$ cat config.mk
export PLATFORM = ihp-sg13g2
export DESIGN_NAME = mux_arb_nto1_reg
export DESIGN_NICKNAME = d
export VERILOG_FILES = /design/src/rtl/mux_arb_nto1_reg.sv
export SDC_FILE = /design/constraint.sdc
export NUM_CORES = 1
export LEC_CHECK = 0
export ABC_AREA = 0
export BUFFER_PORTS_ARGS = -buffer_cell sg13g2_buf_2
export CAP_MARGIN = 40
export CORE_AREA = 22 22 85 88
export DETAILED_ROUTE_END_ITERATION = 6
export DIE_AREA = 0 0 107 110
export SLEW_MARGIN = 20
export SYNTH_ARGS = -nofsm -noshare
export SYNTH_HDL_FRONTEND = slang
export SYNTH_SLANG_ARGS = --single-unit
$ cat constraint.sdc
create_clock -name Clk -period 1.37 [get_ports Clk]
set_clock_uncertainty 0.2 [all_clocks]
set_input_delay 0.137 -clock Clk [delete_from_list [all_inputs] [get_ports Clk]]
set_output_delay 0.137 -clock Clk [all_outputs]
set_load 0.02 [all_outputs]
$ cat src/rtl/mux_arb_nto1_reg.sv
// N-input, W-bit multiplexer with a single registered output stage.
// Every input and the output use a valid/ready handshake. The channel is
// chosen either by an explicit select or by round-robin arbitration.
module mux_arb_nto1_reg #(
    parameter int unsigned N  = 4,
    parameter int unsigned W  = 5,
    parameter int unsigned SW = (N > 1) ? $clog2(N) : 1
) (
    input  logic            Clk,
    input  logic            Reset,
    input  logic [N*W-1:0]  in_data,
    input  logic [N-1:0]    in_valid,
    output logic [N-1:0]    in_ready,
    input  logic            mode,
    input  logic [SW-1:0]   sel,
    output logic [W-1:0]    out_data,
    output logic [SW-1:0]   out_src,
    output logic            out_valid,
    input  logic            out_ready
);

    logic [SW-1:0] rr_ptr;
    logic [SW-1:0] rr_next;
    logic [SW-1:0] grant_idx;
    logic          grant_hit;
    logic [W-1:0]  grant_data;
    logic          load_en;
    logic          xfer;

    // Per-channel candidates for round-robin: the first valid channel at or
    // above rr_ptr wins; if none exists, the first valid channel below it.
    logic [SW-1:0] hi_idx;
    logic [SW-1:0] lo_idx;
    logic          hi_hit;
    logic          lo_hit;

    // Grant decision for the current cycle.
    always_comb begin
        grant_idx = '0;
        grant_hit = 1'b0;
        hi_idx    = '0;
        lo_idx    = '0;
        hi_hit    = 1'b0;
        lo_hit    = 1'b0;
        if (N == 1) begin
            grant_hit = in_valid[0];
        end else if (!mode) begin
            for (int unsigned i = 0; i < N; i++) begin
                if (in_valid[i] && (32'(sel) == i)) begin
                    grant_hit = 1'b1;
                    grant_idx = SW'(i);
                end
            end
        end else begin
            for (int unsigned i = 0; i < N; i++) begin
                if (in_valid[i]) begin
                    if (32'(rr_ptr) <= i) begin
                        if (!hi_hit) begin
                            hi_hit = 1'b1;
                            hi_idx = SW'(i);
                        end
                    end else if (!lo_hit) begin
                        lo_hit = 1'b1;
                        lo_idx = SW'(i);
                    end
                end
            end
            grant_hit = hi_hit | lo_hit;
            grant_idx = hi_hit ? hi_idx : lo_idx;
        end
    end

    // Data of the granted channel and the pointer that follows it.
    always_comb begin
        grant_data = '0;
        for (int unsigned i = 0; i < N; i++) begin
            if (grant_idx == SW'(i)) begin
                grant_data = in_data[i*W +: W];
            end
        end
        rr_next = (32'(grant_idx) == N - 1) ? '0 : grant_idx + 1'b1;
    end

    assign load_en = !out_valid | out_ready;
    assign xfer    = load_en & grant_hit & !Reset;

    // Ready goes only to the granted channel, and only when the output can load.
    always_comb begin
        in_ready = '0;
        for (int unsigned i = 0; i < N; i++) begin
            if (xfer && (grant_idx == SW'(i))) begin
                in_ready[i] = 1'b1;
            end
        end
    end

    // Output register and round-robin pointer.
    always_ff @(posedge Clk or posedge Reset) begin
        if (Reset) begin
            out_data  <= '0;
            out_src   <= '0;
            out_valid <= 1'b0;
            rr_ptr    <= '0;
        end else if (xfer) begin
            out_data  <= grant_data;
            out_src   <= grant_idx;
            out_valid <= 1'b1;
            if (mode) begin
                rr_ptr <= rr_next;
            end
        end else if (out_ready) begin
            out_valid <= 1'b0;
        end
    end

endmodule
Word level (Yosys, flattened, before mapping)
Cells that the tools add are included.
{"block": "op_classes", "eq_ne": 6, "n_bitwise": 4, "n_reduce_logical": 14, "muxes": 55, "add_sub_neg": 1, "order_cmp": 3}
{"operator": "1-bit two-way mux", "n": 38}
{"operator": "2-bit two-way mux", "n": 13}
{"operator": "5-bit two-way mux", "n": 4}
{"operator": "2-bit == test, second input constant", "n": 4}
{"operator": "1-bit logical AND", "n": 8}
{"operator": "2-bit by 1-bit == test with 1-bit output, second input constant", "n": 2}
{"operator": "2-bit by 1-bit <= comparator with 1-bit output, second input constant", "n": 2}
{"operator": "2-bit logical NOT", "n": 2}
{"operator": "2-bit by 1-bit adder with 2-bit output, second input constant", "n": 1}
{"operator": "1-bit bitwise AND", "n": 2}
{"operator": "2-bit <= comparator, second input constant", "n": 1}
{"operator": "1-bit logical NOT", "n": 2}
{"operator": "1-bit OR", "n": 2}
{"operator": "2-bit AND reduction", "n": 1}
{"operator": "2-bit nonzero test", "n": 1}
{"block": "word_totals", "input_bits": 30, "register_bits": 10, "output_inout_bits": 12}

Logic depth before layout (Yosys ltp)
Gate-level depths: netlist of the first run.
{"block": "logic_depth", "depth_word": 19, "ltp_mapped": 8, "ltp_nobuf": 6}

Worst setup path before layout of the first run
OpenSTA, ideal clock, no wires.
{"block": "synth_path", "path_type": "register to output", "from": "register out_valid", "to": "output port in_ready[0]", "n_path_buf": 2, "t_arrival_ps": 952, "path_stages_with_launch": 7, "slack_ps": 81, "required_ps": 1033, "cell_sequence": "dfrbpq_1 a221oi_1 and2_1 buf_4 and2_1 buf_2 and2_1"}
{"block": "synth_between", "elab_chain_cells": 6}
{"item": "start, declared", "line_no": "18", "rtl": "output logic out_valid,"}
{"item": "start signal, assigned", "line_no": "102", "rtl": "out_valid <= 1'b0;"}
{"item": "start signal, assigned", "line_no": "107", "rtl": "out_valid <= 1'b1;"}
{"item": "start signal, assigned", "line_no": "112", "rtl": "out_valid <= 1'b0;"}
{"item": "1-bit logical NOT", "line_no": "84", "rtl": "assign load_en = !out_valid | out_ready;"}
{"item": "1-bit OR", "line_no": "84"}
{"item": "1-bit bitwise AND (2 in series)", "line_no": "85", "rtl": "assign xfer = load_en & grant_hit & !Reset;"}
{"item": "1-bit logical AND", "line_no": "91", "rtl": "if (xfer && (grant_idx == SW'(i))) begin"}
{"item": "1-bit two-way mux", "line_no": "91"}
{"item": "end, declared", "line_no": "13", "rtl": "output logic [N-1:0] in_ready,"}
Every way passes these cells.

Worst setup path in the final report of the first run
{"block": "layout_path", "from": "register rr_ptr[1]", "to": "output port in_ready[0]"}
{"block": "layout_between", "elab_chain_cells": 18, "word_cells_on_any_way": 46, "classes_between": "order compare: 3; mux: 38; bitwise: 3; reduce/logical: 2"}
{"item": "start, declared", "line_no": "22", "rtl": "logic [SW-1:0] rr_ptr;"}
{"item": "start signal, assigned", "line_no": "109", "rtl": "rr_ptr <= rr_next;"}
{"item": "2-bit by 1-bit <= comparator with 1-bit output", "line_no": "57", "rtl": "if (32'(rr_ptr) <= i) begin"}
{"item": "1-bit two-way mux", "line_no": "57"}
{"item": "1-bit two-way mux", "line_no": "56", "rtl": "if (in_valid[i]) begin"}
{"item": "1-bit two-way mux", "line_no": "47", "rtl": "end else if (!mode) begin"}
{"item": "1-bit two-way mux", "line_no": "57"}
{"item": "1-bit two-way mux", "line_no": "56"}
{"item": "1-bit two-way mux", "line_no": "47"}
{"item": "1-bit two-way mux", "line_no": "57"}
{"item": "1-bit two-way mux", "line_no": "56"}
{"item": "1-bit two-way mux", "line_no": "47"}
{"item": "1-bit two-way mux", "line_no": "56"}
{"item": "1-bit two-way mux", "line_no": "47"}
{"item": "1-bit OR", "line_no": "68", "rtl": "grant_hit = hi_hit | lo_hit;"}
{"item": "1-bit two-way mux", "line_no": "47"}
{"item": "1-bit bitwise AND (2 in series)", "line_no": "85"}
{"item": "1-bit logical AND *", "line_no": "91"}
{"item": "1-bit two-way mux *", "line_no": "91"}
Every way passes the cells marked *; elsewhere a longest branch is shown, timed or not. The select of a mux whose other input is x is not followed.

==> impl_metrics.ini, run 1 <==
[sta]
whs_ps = 7.55
fin_crit_ps = 1390
hold_viol_final = 0
worst_pin_slew_ps = 177
fmax_ghz = 0.720
fin_ws_ps = -19.1
slew_headroom_pct = 92.9
drv_fanout = 0
drv_slew = 0
setup_viol = 3
fin_crit_sh_pct = 101
rsz0062_at_grt = true

[drt]
firstDrtPassIters = 4
num_vias = 931
routedWlPerCell_um = 23.8
drcViolationCount = 0
routedLengthmetal2_mm = 2.44
route.metal4.wl_um = 49
highest_layer = Metal4
antenna_left = 0
wirelength_mm = 4.22
metal3WireLength_mm = 1.73
drt_iter0_markers = 45
viasPerCell = 5.26

[finish]
final_nets = 209
area_growth_pct = 59.3
final_cell_area_sq_um = 2260
fillCellCount = 248
diodes = 0
layout.cells.non_filler = 177
drive_gt1_share_pct = 41.2

[synthesis]
synth_cell_types = 27
synth.area.top_cells = dfrbpq_1 (35%), a221oi_1 (6.1%), a21oi_1 (5.8%), a21oi_2 (5.1%), o21ai_1 (5.1%)
synth_nets = 131
syn_avg_cell_area_sq_um = 14.0
syn_area_sq_um = 1420
netlist_instances = 101
ys.warnings.count = 1
synth_top_area_cell = dfrbpq_1
synth-seq-cells = 10
synthFlopType = dfrbpq_1
synth.top_cell.area_share_pct = 34.5
ys_seq_area_share_pct = 34.5

[worst_setup_path]
cp-startpoint = rr_ptr[1]$_DFFE_PP0P_
end_kind = primary output
cp-start-kind = register
regToRegSetupSlack_ps = 20
arrival_ps = 1050
criticalPathCategory = register to primary output
r2r-start = rr_ptr[1]$_DFFE_PP0P_
required_ps = 1030
path_max_fanout = 6

[grt]
antenna_found_initial = 0
overflow = 0
grt_max_degree = 9
track_usage_pct = 5.17
grt_pass1_wl_mm = 6.61
grt_pass1_vias = 994

[worst_hold_path]
min_path_type = input pin to register
worstHoldStart = in_data[18]

[floorplanning]
die_h_um = 110
tap_cells = 0
core_area_sq_um = 4040
initial_core_util_pct = 35.1
num_io_pins = 42
rows = 17
die-area_sq_um = 11800
die_w_um = 107

[placed_design]
hpwl_mm = 3.19
placed_area_sq_um = 1810
gp_congestion = 0.562
dpl_worst_slack_ps = -23.8
port_buffers = 41
dp.cells = 150

[pwr]
p_total_w = 0.00106
ir_drop_mv = 2.58
p_leak_nw = 126
p_per_area_nw_per_um2 = 468

[clock_tree]
clock_tree.root_cell = buf_2
htree_levels = 1
clock_sinks = 10
cts_tree = done
clockBufferDepth = 2
cts_buffers = 3
insertion_delay_ps = 150
clk_pin_slew_ps = 50

[run_status]
violations = negative setup slack
status = finished, violations left

[run]
drv_cap = 0
==> synth_stat cells (2+ instances only) <==
library cell  count
nand2b_1          3
or2_1             2
nand2_1           9
and2_1            4
nor2b_1           3
nor2_1            7
a21oi_1           9
a21oi_2           5
inv_1            11
o21ai_1           8
a221oi_1          6
mux2_1            3
dfrbpq_1         10
nor3_1            6
a21o_1            3
==> power breakdown <==
part           switching, W  internal (W)
Combinational      0.000209      0.000219
Clock             0.0000535     0.0000434
Sequential        0.0000359      0.000497
Total              0.000299      0.000760
==> flip-flops by register name, indices dropped and copies added, names as in the netlist <==
signal / flops
out_src: 2
rr_ptr: 2
out_data: 5
out_valid: 1
==> timing repair <==
action | 4_1_cts | 5_1_grt
hold buffers | 10 | 1
pin swaps | 5 | 13
setup buffers | 13 | 6
resized for setup | 11 | 14
endpoints found under the hold margin | 5 | 1
setup endpoints to repair | 4 | 10
==> cells in the final DEF (no fill, tap or decap) <==
master	Yosys	layout
nand2b_1	3	3
and2_1	4	2
nor2b_1	3	3
nor3_2	0	2
nor2b_2	1	1
buf_16	1	1
a221oi_1	6	6
inv_1	11	11
nand3b_1	1	1
nand3_1	1	1
a21oi_1	9	8
buf_8	1	5
nor2_2	1	3
nor3_1	6	4
a21oi_2	5	6
or2_1	2	2
o21ai_1	8	8
and2_2	0	2
buf_4	1	1
nor2_1	7	5
a22oi_1	1	1
mux2_1	3	3
dfrbpq_1	10	8
a21o_1	3	3
nand2_2	0	1
or3_1	1	1
xnor2_1	1	1
dlygate4sd3_1	0	11
buf_2	1	49
dfrbpq_2	0	2
nand2_1	9	8
buf_1	1	14
==> kinds of logic after synthesis <==
kind of cell / Yosys count / synth area share [%]
xor+xnor: 1 / 1.02
compound gates: 32 / 25.6
simple gates: 39 / 23.8
buf+inv: 16 / 11.3
flops: 10 / 34.5
mux: 3 / 3.84
==> layout make-up <==
cell class                      instances  area (sq um)  area share, %
Sequential cell                        10           494           21.8
Inverter                               11          59.9           2.65
Multi-Input combinational cell         75           804           35.6
Clock buffer                            3          27.2           1.20
Timing Repair Buffer                   78           876           38.8
==> path summary, 6_finish.rpt <==
check | endpoint | cells past startpoint
worst max register to register | out_data[3]$_DFFE_PP0P_ | 8
max in group asynchronous | out_data[1]$_DFFE_PP0P_ | 3
min in group asynchronous | rr_ptr[0]$_DFFE_PP0P_ | 2
worst min-delay path | out_data[3]$_DFFE_PP0P_ | 3
worst max-delay path | in_ready[0] | 7
worst min register to register | out_src[0]$_DFFE_PP0P_ | 1
==> per-layer routing <==
layer	global-route usage [%]	vias to the layer above
Metal3	7.61	17
Metal5	0	-
Metal1	-	507
Metal4	0	0
Metal2	13.7	407
==> metrics by stage <==
stage               utilization [%]  setup TNS, ps
floorplan                         -              0
global placement               44.7              0
detailed placement             44.7          -50.8
CTS                            53.1          -65.3
global route                   55.9           -981
finish                         55.9          -47.0
==> critical path, stage by stage, from the launching register on <==
cell	delay, ps
dfrbpq_2	230
nor2b_1	50
o21ai_1	120
a21oi_2	100
or2_1	150
buf_8	90
and2_2	90
buf_8	80
No activity file was read; power rests on OpenSTA's default activity.
==> run 2: changes to the inputs <==
--- a/config.mk
+++ b/config.mk
@@ -8,9 +8,12 @@
 export ABC_AREA = 0
 export BUFFER_PORTS_ARGS = -buffer_cell sg13g2_buf_2
 export CAP_MARGIN = 40
-export CORE_AREA = 22 22 85 88
+export CELL_PAD_IN_SITES_DETAIL_PLACEMENT = 0
+export CELL_PAD_IN_SITES_GLOBAL_PLACEMENT = 1
+export CORE_MARGIN = 22
+export CORE_UTILIZATION = 35
 export DETAILED_ROUTE_END_ITERATION = 6
-export DIE_AREA = 0 0 107 110
+export PLACE_DENSITY_LB_ADDON = 0.1
 export SLEW_MARGIN = 20
 export SYNTH_ARGS = -nofsm -noshare
 export SYNTH_HDL_FRONTEND = slang
==> run 2 against run 1 <==
The run still ends with negative setup slack unresolved; combinational power increased by 2%; clock power increased by 1%; via count decreased by 2.9%; sequential share of layout area decreased by 0.62 points; global-route usage decreased by 0.060 points; largest cell class unchanged; highest routed layer unchanged.
==> impl_metrics.ini, run 2 (synthesized netlist as in run 1, its figures left out) <==
[clock_tree]
htree_levels = 1
insertion_delay_ps = 150
cts_buffers = 3
clock_sinks = 10
clk_pin_slew_ps = 50
cts_tree = done
clock_tree.root_cell = buf_2
clockBufferDepth = 2

[finish]
final_nets = 214
drive_gt1_share_pct = 42.9
mostFrequentLayoutCell = buf_2
largest_reg_flops = 5
register_area_sq_um = 495
area_growth_pct = 64.6
diodes = 0
top_regs = out_data (5), out_src (2), rr_ptr (2)
fillCellCount = 220
multi_input_area_sq_um = 835
regMostFlops = out_data
mostFrequentLayoutCells = buf_2 (46), buf_1 (19), dlygate4sd3_1 (12)

[sta]
setup_viol = 4
rsz0062_at_grt = true
drv_fanout = 0
fmax_ghz = 0.720
drv_slew = 0
hold_viol_final = 0
slew_headroom_pct = 93.7
fin_crit_sh_pct = 101
fin_ws_ps = -18.0
fin_crit_ps = 1390
worst_pin_slew_ps = 158

[placed_design]
port_buffers = 41
dpl_worst_slack_ps = -23.1
hpwl_mm = 3.14
gp_congestion = 0.556

[worst_setup_path]
path_max_fanout = 5
cp-start-kind = register
slowest_delay_ps = 220
criticalPathCategory = register to primary output
end_kind = primary output
cp_slowest_cell = dfrbpq_2
crit_buf_inv = 1
crit_top_cell = a21o_1
path_delay_family = simple AND/OR/NAND/NOR gates
arrival_ps = 1050
crit_chain = nand2_1 > a21o_1 > a21o_1 > nand2b_1 > and2_2 > and2_1 > buf_8
required_ps = 1030
regToRegSetupSlack_ps = 30

[floorplanning]
die_w_um = 108
core_area_sq_um = 3830
num_io_pins = 42
rows = 16
die_h_um = 108
die-area_sq_um = 11600
initial_core_util_pct = 37.0
tap_cells = 0

[grt]
grt_max_degree = 9
grt_pass1_wl_mm = 6.38
overflow = 0
grt_pass1_vias = 985
antenna_found_initial = 0
track_usage_pct = 5.11

[pwr]
p_per_area_nw_per_um2 = 457
p_total_w = 0.00107
p_leak_nw = 112
ir_drop_mv = 4.95

[drt]
antenna_left = 0
drcViolationCount = 0
firstDrtPassIters = 4
num_vias = 904
viasPerCell = 4.97
routedWlPerCell_um = 22.3
wirelength_mm = 4.07
drt_iter0_markers = 43

[worst_hold_path]
min_path_type = input pin to register

[run]
drv_cap = 0

[run_status]
violations = negative setup slack
status = finished, violations left
[run 2: worst min-delay path, cell delays in order]
cell    delay [ps]
buf_2           50
inv_1           30
a21o_1         110
[run 2: path summary, 6_finish.rpt]
kind / from / endpoint / cells past startpoint
setup / recovery: rr_ptr[0]$_DFFE_PP0P_ / in_ready[0] / 7
hold / removal: out_ready / out_valid$_DFFE_PP0P_ / 3
setup reg to reg: rr_ptr[1]$_DFFE_PP0P_ / out_data[1]$_DFFE_PP0P_ / 9
hold reg to reg: out_src[1]$_DFFE_PP0P_ / out_src[1]$_DFFE_PP0P_ / 2
max in group asynchronous: Reset / out_data[0]$_DFFE_PP0P_ / 3
min in group asynchronous: Reset / rr_ptr[0]$_DFFE_PP0P_ / 2
[run 2: layer usage]
layer	wire length, um	vias to the layer above	global-route usage, %
Metal5	0	-	0
Metal4	8	0	0
Metal3	1670	6	8.06
Metal2	2390	379	13.0
Metal1	-	519	-
[run 2: layout make-up]
| type | count | area share (%) |
|---|---|---|
| multi-input combinational | 75 | 35.7 |
| clock buffer | 3 | 1.17 |
| sequential | 10 | 21.2 |
| timing repair buffer | 83 | 39.3 |
| inverter | 11 | 2.56 |
[run 2: through the flow]
stage | instance area [sq um] | instances | setup TNS, ps | hold WS, ps | util [%]
finish | 2340 | 182 | -50.2 | 4.73 | 60.9
global route | 2340 | 182 | -611 | 0.0239 | 60.9
floorplan | 1420 | 101 | 0 | 45.2 | -
detailed placement | 1820 | 149 | -40.2 | 97.4 | 47.4
CTS | 2190 | 180 | -96.3 | 3.09 | 57.2
global placement | 1820 | 149 | 0 | 89.6 | 47.4
[run 2: power breakdown]
part	total (W)	internal, W	switching [W]
clock network	0.0000984	0.0000435	0.0000549
registers	0.000532	0.000498	0.0000342
logic	0.000437	0.000228	0.000209
[run 2: timing repair]
action,in CTS,in global routing
resized for setup,9,18
gates cloned,0,0
endpoints found under the setup margin,4,11
hold buffers,12,0
setup buffers,16,6
hold endpoints to repair,5,0
pin swaps,7,13
==> run 3: changes to the inputs <==
--- a/config.mk
+++ b/config.mk
@@ -6,6 +6,7 @@
 export NUM_CORES = 1
 export LEC_CHECK = 0
 export ABC_AREA = 0
+export ABC_CLOCK_PERIOD_IN_PS = 1370
 export BUFFER_PORTS_ARGS = -buffer_cell sg13g2_buf_2
 export CAP_MARGIN = 40
 export CELL_PAD_IN_SITES_DETAIL_PLACEMENT = 0
@@ -14,6 +15,7 @@
 export CORE_UTILIZATION = 35
 export DETAILED_ROUTE_END_ITERATION = 6
 export PLACE_DENSITY_LB_ADDON = 0.1
+export REMOVE_ABC_BUFFERS = 1
 export SLEW_MARGIN = 20
 export SYNTH_ARGS = -nofsm -noshare
 export SYNTH_HDL_FRONTEND = slang
==> run 3 against run 2 <==
The flow still finishes with violations (negative setup slack); via count is 3.8% higher; critical endpoint unchanged; fmax shrank 0.67%; clock power rose by 5%; combinational power is 8.9% lower; largest cell class unchanged; cell count down 1.6%; global-route usage is 0.17 points higher.
==> impl_metrics.ini, run 3 (synthesized netlist as in run 1, its figures left out) <==
[run_status]
status = finished, violations left
violations = negative setup slack

[pwr]
comb_power_share_pct = 38.4
ir_drop_mv = 13.1
p_leak_nw = 119
p_per_area_nw_per_um2 = 465
power.switching_w = 0.000293
swShare_pct = 28.3
p_int_w = 0.000741
p_seq_share_pct = 51.7
p_total_w = 0.00103
pwr-share-clk_pct = 9.9

[sta]
fin_ws_ps = -27.3
fin_crit_ps = 1400
fmax_ghz = 0.716
setup_viol = 4
worst_pin_slew_ps = 192
fin_crit_sh_pct = 102
hold_viol_final = 0
whs_ps = 5.43
drv_slew = 0
slew_headroom_pct = 92.3
setup_tns_ps = -87.5
rsz0062_at_grt = true
drv_fanout = 0

[grt]
grt_pass1_vias = 1009
antenna_found_initial = 0
grt-busiest-layer = Metal2
grt_max_degree = 9
gr-usage-metal4_pct = 0.174
overflow = 0
grt_pass1_wl_mm = 6.44
track_usage_pct = 5.27
use_metal2_pct = 14.5
use_metal3_pct = 7.41

[finish]
area_growth_pct = 56.8
diodes = 0
final_cell_area_sq_um = 2220
largest_reg_flops = 5
drive_gt1_share_pct = 38.0
fillCellCount = 216
regMostFlops = out_data
mostFrequentLayoutCell = buf_2
final_core_util_pct = 58.0
mostFrequentLayoutCells = buf_2 (47), buf_1 (18), dlygate4sd3_1 (12)
top_regs = out_data (5), out_src (2), rr_ptr (2)
final_nets = 211

[worst_setup_path]
criticalPathCategory = register to primary output
r2r-end = out_data[0]$_DFFE_PP0P_
cp-startpoint = rr_ptr[1]$_DFFE_PP0P_
required_ps = 1030
slowest_delay_ps = 230
path_max_fanout = 6
endpoint = in_ready[0]
end_kind = primary output
cp-start-kind = register
cp_slowest_cell = dfrbpq_2
reg2reg_depth = 8
arrival_ps = 1060
crit_chain = inv_1 > a22oi_1 > a21oi_2 > or2_2 > buf_1 > and2_1 > buf_8
r2r-start = rr_ptr[1]$_DFFE_PP0P_
regToRegSetupSlack_ps = 30

[placed_design]
placed_area_sq_um = 1830
hpwl_mm = 3.13
gp_congestion = 0.528
port_buffers = 41

[drt]
firstDrtPassIters = 4
viasPerCell = 5.24
drcViolationCount = 0
antenna_left = 0
wirelength_mm = 4.08
routedWlPerCell_um = 22.8
drt_iter0_markers = 54
num_vias = 938

[clock_tree]
htree_levels = 1
clk_pin_slew_ps = 60
clockBufferDepth = 2
insertion_delay_ps = 160
cts_buffers = 3
cts_tree = done
clock_sinks = 10
clock_tree.root_cell = buf_2

[floorplanning]
die-area_sq_um = 11600
initial_core_util_pct = 37.0
die_h_um = 108
num_io_pins = 42
core_area_sq_um = 3830
die_w_um = 108
rows = 16
tap_cells = 0

[worst_hold_path]
min_path_type = input pin to register

[run]
drv_cap = 0
-- run 3: changes by cell type in the layout (fill, tap and decap cells not counted), sizes merged --
cell,previous run,this run
buf,74,71
-- run 3: worst min path at each step --
| stage | to | cells after the start | slack [ps] | startpoint |
|---|---|---|---|---|
| final | out_data[4]$_DFFE_PP0P_ | 3 | 5 | in_data[4] |
| after detailed placement | out_src[1]$_DFFE_PP0P_ | 2 | 90 | out_src[1]$_DFFE_PP0P_ |
| after CTS | out_valid$_DFFE_PP0P_ | 3 | 6 | out_ready |
| after floorplan | out_data[0]$_DFFE_PP0P_ | 2 | 50 | in_data[10] |
| after global placement | out_src[1]$_DFFE_PP0P_ | 2 | 90 | out_src[1]$_DFFE_PP0P_ |
| after global routing | out_data[3]$_DFFE_PP0P_ | 3 | 2 | in_data[3] |
-- run 3: critical path: cells and delay by family (launching register included) --
family          cells  cell delay [ps]
compound gates      2              200
simple gates        2              260
buf+inv             3              210
flops               1              230
-- run 3: stage by stage --
stage                     std cells  setup slack (ps)
after global routing            179              -122
after floorplan                  96              95.1
after detailed placement        153             -43.2
after CTS                       180             -44.1
final                           179             -27.3
after global placement          153             -10.7
-- run 3: final cells by class --
type / instances / area [sq um] / share of cell area [%]
clock buffer: 3 / 27.2 / 1.22
inverter: 11 / 59.9 / 2.69
multi-input combinational: 75 / 795 / 35.7
sequential: 10 / 494 / 22.2
timing repair buffer: 80 / 849 / 38.2
-- run 3: power by group through the flow --
stage | clock network (W) | registers, W | logic [W]
3_5_place_dp | 0 | 0.000536 | 0.000334
6_report | 0.000103 | 0.000534 | 0.000398
4_1_cts | 0.000105 | 0.000534 | 0.000390
5_1_grt | 0.000118 | 0.000539 | 0.000439
2_1_floorplan | 0 | 0.000564 | 0.000142
3_3_place_gp | 0 | 0.000536 | 0.000331
-- run 3: timing repair --
action,in CTS,in global routing
resized for setup,8,8
hold endpoints to repair,5,0
hold buffers,12,0
setup endpoints to repair,5,10
setup buffers,12,2
pin swaps,6,6
-- run 3: routing by layer --
layer	routed length (um)	share of wire [%]	vias to the layer above
Metal5	0	0	-
Metal4	76	1.9	0
Metal2	2350	58	412
Metal3	1660	41	16
Metal1	-	-	510
